### src/rtl/fetch_unit_pkg.sv
// Shared fetch constants and the {pc, instr} queue entry type.
// The constants are also used by the CPU top and the branch adder.
package fetch_unit_pkg;

  localparam logic [31:0] RESET_PC     = 32'h0000_0000;
  localparam logic [31:0] INSTR_LENGTH = 32'd4;

  typedef struct packed {
    logic [31:0] pc;
    logic [31:0] instr;
  } fetch_entry_t;

  function automatic logic [31:0] align_pc(input logic [31:0] pc);
    return {pc[31:2], 2'b00};
  endfunction

endpackage

### src/rtl/fetch_unit_fetch_buffer.sv
// Two-entry FIFO of {pc, instr}. Slot 0 is always the head.
// Flush wins over push and pop. Only the occupancy count is reset.
module fetch_buffer
  import fetch_unit_pkg::*;
(
  input  logic         clk_i,
  input  logic         rst_i,
  input  logic         push_i,
  input  logic         pop_i,
  input  logic         flush_i,
  input  fetch_entry_t din_i,
  output fetch_entry_t dout_o,
  output logic [1:0]   count_o
);

  fetch_entry_t ent0_q, ent0_d;
  fetch_entry_t ent1_q, ent1_d;
  logic [1:0]   cnt_q, cnt_d;

  always_comb begin
    ent0_d = ent0_q;
    ent1_d = ent1_q;
    cnt_d  = cnt_q;
    if (flush_i) begin
      cnt_d = 2'd0;
    end else begin
      unique case ({push_i, pop_i})
        2'b10: begin
          if (cnt_q == 2'd0) ent0_d = din_i;
          else               ent1_d = din_i;
          cnt_d = cnt_q + 2'd1;
        end
        2'b01: begin
          ent0_d = ent1_q;
          cnt_d  = cnt_q - 2'd1;
        end
        // Simultaneous push and pop: the count is unchanged.
        2'b11: begin
          if (cnt_q == 2'd2) begin
            ent0_d = ent1_q;
            ent1_d = din_i;
          end else begin
            ent0_d = din_i;
          end
        end
        default: ;
      endcase
    end
  end

  always_ff @(posedge clk_i) begin
    if (rst_i) cnt_q <= 2'd0;
    else       cnt_q <= cnt_d;
  end

  always_ff @(posedge clk_i) begin
    ent0_q <= ent0_d;
    ent1_q <= ent1_d;
  end

  assign dout_o  = ent0_q;
  assign count_o = cnt_q;

endmodule

### src/rtl/fetch_unit.sv
// Instruction fetch stage: owns the PC, fetches from combinational imem,
// queues two {pc, instr} entries, and handles branch redirects.
module fetch_unit
  import fetch_unit_pkg::*;
(
  input  logic        clk_i,
  input  logic        rst_i,
  input  logic        start_i,
  output logic [31:0] imem_addr_o,
  input  logic [31:0] imem_instr_i,
  input  logic        redirect_i,
  input  logic [31:0] redirect_pc_i,
  output logic        instr_valid_o,
  input  logic        instr_ready_i,
  output logic [31:0] instr_o,
  output logic [31:0] pc_o,
  output logic [31:0] fetch_cnt_o
);

  logic [31:0]  fetch_pc_q, fetch_pc_d;
  logic [31:0]  fetch_cnt_q, fetch_cnt_d;
  logic [1:0]   count;
  logic         push, pop;
  fetch_entry_t head, tail_in;

  assign instr_valid_o = (count != 2'd0) && !redirect_i;
  assign pop           = instr_valid_o && instr_ready_i;
  assign push          = start_i && !redirect_i && ((count < 2'd2) || pop);

  assign tail_in.pc    = fetch_pc_q;
  assign tail_in.instr = imem_instr_i;

  fetch_buffer u_buf (
    .clk_i   (clk_i),
    .rst_i   (rst_i),
    .push_i  (push),
    .pop_i   (pop),
    .flush_i (redirect_i),
    .din_i   (tail_in),
    .dout_o  (head),
    .count_o (count)
  );

  // Redirect has priority over fetch advance; pop is already gated by it.
  always_comb begin
    fetch_pc_d  = fetch_pc_q;
    fetch_cnt_d = fetch_cnt_q;
    if (redirect_i)  fetch_pc_d = align_pc(redirect_pc_i);
    else if (push)   fetch_pc_d = fetch_pc_q + INSTR_LENGTH;
    if (pop)         fetch_cnt_d = fetch_cnt_q + 32'd1;
  end

  always_ff @(posedge clk_i) begin
    if (rst_i) begin
      fetch_pc_q  <= RESET_PC;
      fetch_cnt_q <= 32'd0;
    end else begin
      fetch_pc_q  <= fetch_pc_d;
      fetch_cnt_q <= fetch_cnt_d;
    end
  end

  assign imem_addr_o = fetch_pc_q;
  assign instr_o     = head.instr;
  assign pc_o        = head.pc;
  assign fetch_cnt_o = fetch_cnt_q;

endmodule

### config.mk
export PLATFORM = asap7
export DESIGN_NAME = fetch_unit
export DESIGN_NICKNAME = d
export VERILOG_FILES = /design/src/rtl/fetch_unit_pkg.sv /design/src/rtl/fetch_unit_fetch_buffer.sv /design/src/rtl/fetch_unit.sv
export SDC_FILE = /design/constraint.sdc
export NUM_CORES = 1
export LEC_CHECK = 0
export ABC_AREA = 1
export BUFFER_PORTS_ARGS = -buffer_cell BUFx2_ASAP7_75t_R
export CAP_MARGIN = 20
export CORE_MARGIN = 2.5
export CORE_UTILIZATION = 25
export CORNER = TC
export CTS_CLUSTER_SIZE = 40
export DETAILED_ROUTE_END_ITERATION = 8
export PLACE_DENSITY_LB_ADDON = 0.12
export SLEW_MARGIN = 20
export SYNTH_ARGS = -nofsm -noshare
export SYNTH_HDL_FRONTEND = slang
export SYNTH_SLANG_ARGS = --single-unit
### constraint.sdc
# times in ps, capacitances in fF
create_clock -name clk_i -period 350 [get_ports clk_i]
set_clock_uncertainty 15 [all_clocks]
set_input_delay 87.5 -clock clk_i [delete_from_list [all_inputs] [get_ports clk_i]]
set_output_delay 87.5 -clock clk_i [all_outputs]
set_load 2 [all_outputs]
### asap7_excerpts/config.mk
# Excerpt of asap7/config.mk
# The design's config.mk overrides what is set with ?=.
export DONT_USE_CELLS          = *x1p*_ASAP7* *xp*_ASAP7*
export DONT_USE_CELLS          += SDF* ICG*
export MIN_ROUTING_LAYER       ?= M2
export MIN_CLK_ROUTING_LAYER   ?= M4
export MAX_ROUTING_LAYER       ?= M7
### asap7_excerpts/tech.lef
# Excerpt of asap7/lef/asap7_tech_1x_201209.lef
LAYER M1
  TYPE ROUTING ;
  DIRECTION VERTICAL ;
  PITCH 0.036 ;
  WIDTH 0.018 ;
END M1
LAYER M2
  TYPE ROUTING ;
  DIRECTION HORIZONTAL ;
  WIDTH 0.018 ;
  PITCH 0.045 0.036 ;
END M2
LAYER M3
  TYPE ROUTING ;
  DIRECTION VERTICAL ;
  PITCH 0.036 ;
  WIDTH 0.018 ;
END M3
LAYER M4
  TYPE ROUTING ;
  DIRECTION HORIZONTAL ;
  PITCH 0.048 ;
  WIDTH 0.024 ;
END M4
LAYER M5
  TYPE ROUTING ;
  DIRECTION VERTICAL ;
  PITCH 0.048 ;
  WIDTH 0.024 ;
END M5
LAYER M6
  TYPE ROUTING ;
  DIRECTION HORIZONTAL ;
  PITCH 0.064 ;
  WIDTH 0.032 ;
END M6
LAYER M7
  TYPE ROUTING ;
  DIRECTION VERTICAL ;
  PITCH 0.064 ;
  WIDTH 0.032 ;
  TYPE ROUTING ;
  DIRECTION VERTICAL ;
END M7
# Excerpt of asap7/lef/asap7sc7p5t_28_R_1x_220121a.lef
SITE asap7sc7p5t
  CLASS CORE ;
  SIZE 0.054 BY 0.270 ;
END asap7sc7p5t
### asap7_excerpts/setRC.tcl
# Excerpt of asap7/setRC.tcl
# kohm/um and fF/um, for estimates until the routed wires are extracted.
set_layer_rc -layer M2 -resistance 4.62311E-02 -capacitance 1.84542E-01
set_layer_rc -layer M3 -resistance 3.63251E-02 -capacitance 1.53955E-01
set_layer_rc -layer M4 -resistance 2.03083E-02 -capacitance 1.89434E-01
set_layer_rc -layer M5 -resistance 1.93005E-02 -capacitance 1.71593E-01
set_layer_rc -layer M6 -resistance 1.18619E-02 -capacitance 1.76146E-01
set_layer_rc -layer M7 -resistance 1.25311E-02 -capacitance 1.47030E-01
set_wire_rc -signal -resistance 3.23151E-02 -capacitance 1.73323E-01
set_wire_rc -clock -resistance 5.13971E-02 -capacitance 1.44549E-01
### asap7_excerpts/cells.lib
/* An excerpt, not the whole library; the values are those that the flow read. It holds, for a
   selection of cell families, the type with the most total area after synthesis. It also covers
   part of the worst setup path after synthesis. Some of that path's arcs have their delay table, in
   full. Where several tables fit an arc's edges, the slowest sets its delay; tables that set no
   delay on this path are left out. All files have the units and conditions of the first. Other
   cells, attributes and tables are omitted. */
/* asap7/lib/NLDM/asap7sc7p5t_INVBUF_RVT_TT_nldm_220122.lib.gz */
library (asap7sc7p5t_INVBUF_RVT_TT_nldm_211120) {
  delay_model : table_lookup;
  capacitive_load_unit (1,ff);
  leakage_power_unit : "1pW";
  time_unit : "1ps";
  voltage_unit : "1V";
  input_threshold_pct_fall : 50;
  input_threshold_pct_rise : 50;
  nom_temperature : 25;
  nom_voltage : 0.7;
  output_threshold_pct_fall : 50;
  output_threshold_pct_rise : 50;
  slew_lower_threshold_pct_fall : 10;
  slew_lower_threshold_pct_rise : 10;
  slew_upper_threshold_pct_fall : 90;
  slew_upper_threshold_pct_rise : 90;
  operating_conditions (PVT_0P7V_25C) {
    process : 1;
    temperature : 25;
    voltage : 0.7;
  }
  lu_table_template (delay_template_7x7_x1) {
    variable_1 : input_net_transition;
    variable_2 : total_output_net_capacitance;
  }
  cell (BUFx6f_ASAP7_75t_R) {
    area : 0.1458;
    pin (Y) {
      direction : output;
      function : "A";
      timing () {
        related_pin : "A";
        timing_sense : positive_unate;
        timing_type : combinational;
        cell_rise (delay_template_7x7_x1) {
          index_1 ("5, 10, 20, 40, 80, 160, 320");
          index_2 ("2.88, 5.76, 11.52, 23.04, 46.08, 92.16, 184.32");
          values ( \
            "14.6889, 17.1104, 21.3629, 29.3102, 44.8283, 75.684, 137.297", \
            "16.4199, 18.8364, 23.095, 31.0416, 46.5694, 77.4367, 139.047", \
            "19.7255, 22.1322, 26.3731, 34.3126, 49.7557, 80.5637, 142.182", \
            "24.7103, 27.1907, 31.4782, 39.4574, 54.9336, 85.8037, 147.427", \
            "31.5073, 34.1041, 38.4662, 46.4557, 61.9693, 92.7839, 154.335", \
            "40.4254, 43.3018, 47.886, 55.9021, 71.342, 102.21, 164.215", \
            "51.7087, 55.0676, 60.1395, 68.4044, 83.7605, 114.497, 176.085" \
          );
        }
      }
    }
    pin (A) {
      direction : input;
      capacitance : 1.20287;
    }
  }
  cell (INVx1_ASAP7_75t_R) {
    area : 0.04374;
    leakage_power () {
      value : 51.1588;
    }
    pin (Y) {
      direction : output;
      function : "!A";
    }
    pin (A) {
      direction : input;
      capacitance : 0.619928;
    }
  }
  cell (INVx3_ASAP7_75t_R) {
    area : 0.0729;
    pin (Y) {
      direction : output;
      function : "!A";
      timing () {
        related_pin : "A";
        timing_sense : negative_unate;
        timing_type : combinational;
        cell_fall (delay_template_7x7_x1) {
          index_1 ("5, 10, 20, 40, 80, 160, 320");
          index_2 ("1.44, 2.88, 5.76, 11.52, 23.04, 46.08, 92.16");
          values ( \
            "5.02483, 6.60537, 9.76791, 16.0529, 28.5313, 53.49, 103.442", \
            "6.43062, 8.34563, 11.4836, 17.7814, 30.2874, 55.1746, 105.261", \
            "8.38607, 10.9878, 14.9703, 21.4408, 33.7908, 58.6813, 108.671", \
            "10.9016, 14.5221, 19.9901, 28.1584, 40.9919, 65.9456, 115.663", \
            "14.0775, 19.1248, 26.7309, 38.0251, 54.6368, 79.9239, 129.536", \
            "18.0532, 24.9279, 35.4328, 51.2369, 74.2073, 107.778, 158.647", \
            "22.4354, 31.8208, 46.311, 68.1924, 99.9926, 145.174, 213.178" \
          );
        }
      }
    }
    pin (A) {
      direction : input;
      capacitance : 1.76686;
    }
  }
}
/* asap7/lib/NLDM/asap7sc7p5t_OA_RVT_TT_nldm_211120.lib.gz */
library (asap7sc7p5t_OA_RVT_TT_nldm_211120) {
  lu_table_template (delay_template_7x7_x1) {
    variable_1 : input_net_transition;
    variable_2 : total_output_net_capacitance;
  }
  cell (OA211x2_ASAP7_75t_R) {
    area : 0.11664;
    pin (Y) {
      direction : output;
      function : "(A1 * B * C) + (A2 * B * C)";
      timing () {
        related_pin : "B";
        timing_sense : positive_unate;
        timing_type : combinational;
        when : "(A1 * A2 * C)";
        cell_fall (delay_template_7x7_x1) {
          index_1 ("5, 10, 20, 40, 80, 160, 320");
          index_2 ("1.44, 2.88, 5.76, 11.52, 23.04, 46.08, 92.16");
          values ( \
            "35.09, 39.0991, 45.5272, 56.2338, 75.6081, 113.393, 188.486", \
            "36.8354, 40.8781, 47.2683, 57.9714, 77.4708, 115.231, 190.341", \
            "40.1358, 44.159, 50.5925, 61.3056, 80.8182, 118.601, 193.693", \
            "47.7278, 51.6978, 58.1822, 68.9126, 88.4301, 126.244, 201.343", \
            "61.6576, 65.7377, 72.195, 82.9658, 102.491, 140.269, 215.308", \
            "82.877, 87.5061, 94.5731, 105.796, 125.486, 163.275, 238.28", \
            "113.474, 118.779, 126.622, 138.773, 158.961, 196.839, 271.905" \
          );
        }
      }
    }
    pin (A1) {
      direction : input;
      capacitance : 0.488092;
    }
    pin (A2) {
      direction : input;
      capacitance : 0.516908;
    }
    pin (B) {
      direction : input;
      capacitance : 0.393812;
    }
    pin (C) {
      direction : input;
      capacitance : 0.404454;
    }
  }
  cell (OAI21x1_ASAP7_75t_R) {
    area : 0.11664;
    leakage_power () {
      value : 140.085;
    }
    pin (Y) {
      direction : output;
      function : "(!A1 * !A2) + (!B)";
    }
    pin (A1) {
      direction : input;
      capacitance : 1.1124;
    }
    pin (A2) {
      direction : input;
      capacitance : 0.952497;
    }
    pin (B) {
      direction : input;
      capacitance : 1.25069;
    }
  }
}
/* asap7/lib/NLDM/asap7sc7p5t_SEQ_RVT_TT_nldm_220123.lib */
library (asap7sc7p5t_SEQ_RVT_TT_nldm_220123) {
  cell (DFFHQNx1_ASAP7_75t_R) {
    area : 0.2916;
    leakage_power () {
      value : 229.737;
    }
    pin (QN) {
      direction : output;
      function : "IQN";
    }
    pin (CLK) {
      direction : input;
      capacitance : 0.474736;
    }
    pin (D) {
      direction : input;
      capacitance : 0.558822;
    }
    ff (IQN,IQNN) {
      clocked_on : "CLK";
      next_state : "!D";
    }
  }
}
/* asap7/lib/NLDM/asap7sc7p5t_SIMPLE_RVT_TT_nldm_211120.lib.gz */
library (asap7sc7p5t_SIMPLE_RVT_TT_nldm_211120) {
  cell (NAND2x1_ASAP7_75t_R) {
    area : 0.08748;
    leakage_power () {
      value : 91.2355;
    }
    pin (Y) {
      direction : output;
      function : "(!A) + (!B)";
    }
    pin (A) {
      direction : input;
      capacitance : 0.990183;
    }
    pin (B) {
      direction : input;
      capacitance : 0.990331;
    }
  }
  cell (NOR2x1_ASAP7_75t_R) {
    area : 0.08748;
    leakage_power () {
      value : 82.0628;
    }
    pin (Y) {
      direction : output;
      function : "(!A * !B)";
    }
    pin (A) {
      direction : input;
      capacitance : 1.00136;
    }
    pin (B) {
      direction : input;
      capacitance : 1.01718;
    }
  }
}
Use of the excerpt's cells after synthesis
instances and area
  cell                           number  total area (um^2)
  DFFHQNx1                       188     54.821
  NAND2x1                        186     16.271
  OAI21x1                        118     13.764
  NOR2x1                         135     11.810
  INVx1                          201     8.792
  BUFx6f                         12      1.750
  OA211x2                        2       0.233
  INVx3                          2       0.146
  types not in the excerpt (26)  397     40.839
  total                          1241    148.424

Slew, load and delay along the worst setup path after synthesis
No wires, ideal clock.

start of the path
  path kind = input to register
  arrival at the input port = 87.5 ps

arc by arc
  cell     pins     edge in and out  input slew (ps)  fanout  load (fF)  cell delay (ps)
  BUFx6f   A -> Y   rise -> rise     0.0              5       4.50       14.3
  INVx3    A -> Y   rise -> fall     10.9             6       4.00       9.8
  NAND2x1  B -> Y   fall -> rise     11.6             2       1.52       14.0
  AO21x1   B -> Y   rise -> rise     19.8             1       1.20       20.5
  BUFx6f   A -> Y   rise -> rise     15.2             9       8.05       22.2
  INVx4    A -> Y   rise -> fall     16.2             10      5.34       11.4
  OA211x2  B -> Y   fall -> fall     12.8             1       1.00       36.5
  BUFx4f   A -> Y   fall -> fall     14.1             7       4.98       23.0
  BUFx6f   A -> Y   fall -> fall     13.1             10      11.18      24.6
  BUFx6f   A -> Y   fall -> fall     17.4             10      9.52       25.0
  OAI21x1  A2 -> Y  fall -> rise     15.6             1       0.56       12.4

end of the path
  data arrival time = 301.4 ps
  data required time = 313.7 ps
  slack = 12.3 ps

==> metrics.csv <==
stage;metric;value;unit
worst_setup_path;crit path launch type;flop;
cts;hold-fix buffers at CTS;0;
cells_and_area;Area Growth Syn to Fin;18.4;%
timing;Max Clock Freq;2.98;GHz
cts;Max clock buf depth;2;
run;Max Cap Viol;0;
cells_and_area;post-route cell area;176;sq um
placement;Place WS;-1.98;ps
cts;Worst-path clk slew;16;ps
logic_synthesis;synth cell count leaders;INVx1 (201), DFFHQNx1 (188), NAND2x1 (186);
timing;fin crit share;0.959;
worst_setup_path;Slowest Stage Delay on Critical Path;68;ps
logic_synthesis;Post-Syn Area;148;sq um
global_routing;M2 Use GR;0.118;
timing;unrepaired setup endpoints after global routing;no;
logic_synthesis;Yosys reg bits;188;
power_and_ir_drop;sequential fraction of design power;0.474;
worst_setup_path;reg2reg path depth;9;
cts;Inserted Clock Buffers;17;
worst_setup_path;Crit path required time;248;ps
logic_synthesis;Cells after Synth;1241;
placement;Cell Area, Placed;167;sq um
cts;Clock Sinks;188;
timing;Worst slew margin;0.543;
timing;Worst-Margin Slew;146;ps
detailed_routing;WL per Instance;2.36;microns
power_and_ir_drop;NetSw;604;uW
power_and_ir_drop;Total Power;2.08;mW
cells_and_area;Net count, final;1500;
detailed_routing;1st-pass router iterations;4;
timing;hold_ws;10.5;ps
logic_synthesis;Netlist cell types;34;
logic_synthesis;part of the Yosys area used for sequential elements;0.369;
global_routing;M4 usage;0.0329;
die;Die Wd;29.4;microns
logic_synthesis;Synth area leader;DFFHQNx1;
worst_setup_path;critical path class;flop to output port;
global_routing;largest net degree at the start of global routing;37;
detailed_routing;Initial DRC Count;151;
worst_hold_path;worst hold path startpoint;redirect_pc_i[18];
cells_and_area;Final Core Density;0.301;
worst_setup_path;crit-path cells;INVx1 -> BUFx2;
worst_setup_path;reg2reg start;imem_addr_o[3]$_SDFFE_PP0P_;
timing;Fin. Hold Viols;0;
power_and_ir_drop;VDD IR-drop max;3.39;mV
status;status;finished, final reports clean;
cts;CTS tree;built;
placement;IO Port Bufs;191;
logic_synthesis;Primary FF master, synth;DFFHQNx1;
timing;post-route setup slack;14.5;ps
global_routing;GRT Max-Usage Layer;M2;
die;Row Count;89;
logic_synthesis;area share of the largest cell type after synthesis;0.369;
power_and_ir_drop;clock power share;0.332;
die;Die H;29.4;microns
power_and_ir_drop;Comb pwr share;0.194;
logic_synthesis;YS warnings;1;
worst_hold_path;hold depth;3;
placement;GPL Wtd Cong;0.536;
global_routing;M3 GRT Util;0.0957;
worst_hold_path;Hold Crit Class;input port to flop;
timing;Finish-stage setup viols;0;
die;Core ar.;584;sq um
logic_synthesis;most common cell in the netlist;INVx1;
placement;hpwl dp;3050;microns
power_and_ir_drop;Pint;1.47;mW
logic_synthesis;mean post-synth cell area;0.120;sq um
worst_setup_path;worst-path maximum fanout;6;
cts;clock latency on the worst-skew pair;86;ps
logic_synthesis;dominant cells by area after synthesis;DFFHQNx1 (37%), NAND2x1 (11%), OAI21x1 (9.3%);
power_and_ir_drop;sw frac;0.291;
cells_and_area;final std cells w/o fill;1622;
power_and_ir_drop;leakage;151;nW
worst_setup_path;CP startpoint;imem_addr_o[19]$_SDFFE_PP0P_;
cells_and_area;ratio of cells with drive above 1 in the final layout;0.277;
worst_setup_path;crit path max-delay cell type;DFFHQNx1;
detailed_routing;Post-Route WL;3830;microns
worst_setup_path;CP arrival;233;ps
detailed_routing;remaining antenna violation count after routing;0;
detailed_routing;via count;10100;
global_routing;total grt overflow;0;
power_and_ir_drop;PD cells;11800;nW/um^2
logic_synthesis;post-synthesis async set-or-reset flop share;0;
die;Starting Density;0.254;
global_routing;vias in the first global route;9619;
cells_and_area;# diodes;0;
timing;minimum clock period;336;ps
global_routing;first-pass GRT wire length;5700;microns
detailed_routing;drt drc;0;
die;full die area;862;sq um
timing;setup TNS;0;ps
detailed_routing;Via density;6.23;
die;# IOs;198;
cts;clock root buffer;BUFx8;
global_routing;Overall Global Routing Usage;0.0543;
placement;placed cell count;1590;
cts;H-tree levels;4;
worst_setup_path;Setup crit end kind;output port;
timing;Slew Limit Fails;0;
-- critical path, delay by kind of cell (launching register included) --
kind | cells | cell delay (ps)
buffers and inverters | 2 | 79
DFF | 1 | 68
-- cell usage in the layout (no fill, tap or decap), drive strengths merged --
master and n:
AND2 35, AND3 17, AND4 1, AO21 78, AO22 3, AO32 1
AOI21 56, AOI211 1, AOI22 24, BUF 262, CKINVDC 7, DFFHQN 188
INV 208, NAND2 189, NAND3 13, NOR2 136, NOR3 8, OA21 76
OA211 2, OAI21 118, OR3 11, TIELO 4, XNOR2 1, XOR2 5
-- sequential cells by signal, indices dropped and copies added, names as in the netlist --
name / count
imem_addr_o: 30
fetch_cnt_o: 32
u_buf.dout_o: 62
u_buf.count_o: 2
u_buf.ent1_q: 62
-- final timing paths --
check	to	slack (ps)
setup / recovery	imem_addr_o[19]	14
hold / removal	imem_addr_o[18]$_SDFFE_PP0P_	10
setup reg to reg	imem_addr_o[24]$_SDFFE_PP0P_	25
hold reg to reg	u_buf.ent1_q[37]$_DFFE_PP_	36
-- timing repair --
action                                  CTS  global route
setup buffers                             0             0
endpoints found under the setup margin    0             5
resized for setup                         0             1
-- cell families after synthesis --
logic type | Yosys count | share of synthesized area
DFF | 188 | 0.369
and+or+nand+nor | 410 | 0.254
buffers and inverters | 277 | 0.105
other | 1 | 0.000295
AOI/OAI and AO/OA | 359 | 0.265
xor gates and xnor gates | 6 | 0.00648
-- layer usage --
layer,wire length [microns],vias to the layer above,part of all wire
M4,389,141,0.10
M6,0,0,0
M7,0,-,0
M1,-,4274,-
M3,1620,347,0.42
M2,1620,5335,0.42
M5,199,0,0.052
-- layout make-up --
cell class	instances	area [sq um]
repair buffers	240	19.7
clock buffers	22	6.21
clock inverters	10	2.54
fillers	2830	408
tie cells	4	0.175
flip-flops and latches	188	54.8
well taps	178	5.19
multi-input cells	775	78.0
inverters	205	9.08
-- power groups by stage --
stage	Sequential (mW)	Clock [mW]	Combinational (mW)
2_1_floorplan	0.995	0	0.302
3_3_place_gp	1.01	0	0.410
3_5_place_dp	1.01	0	0.412
4_1_cts	0.987	0.706	0.414
5_1_grt	0.994	0.727	0.432
6_report	0.985	0.689	0.403
(Power assumes the default switching activity.)
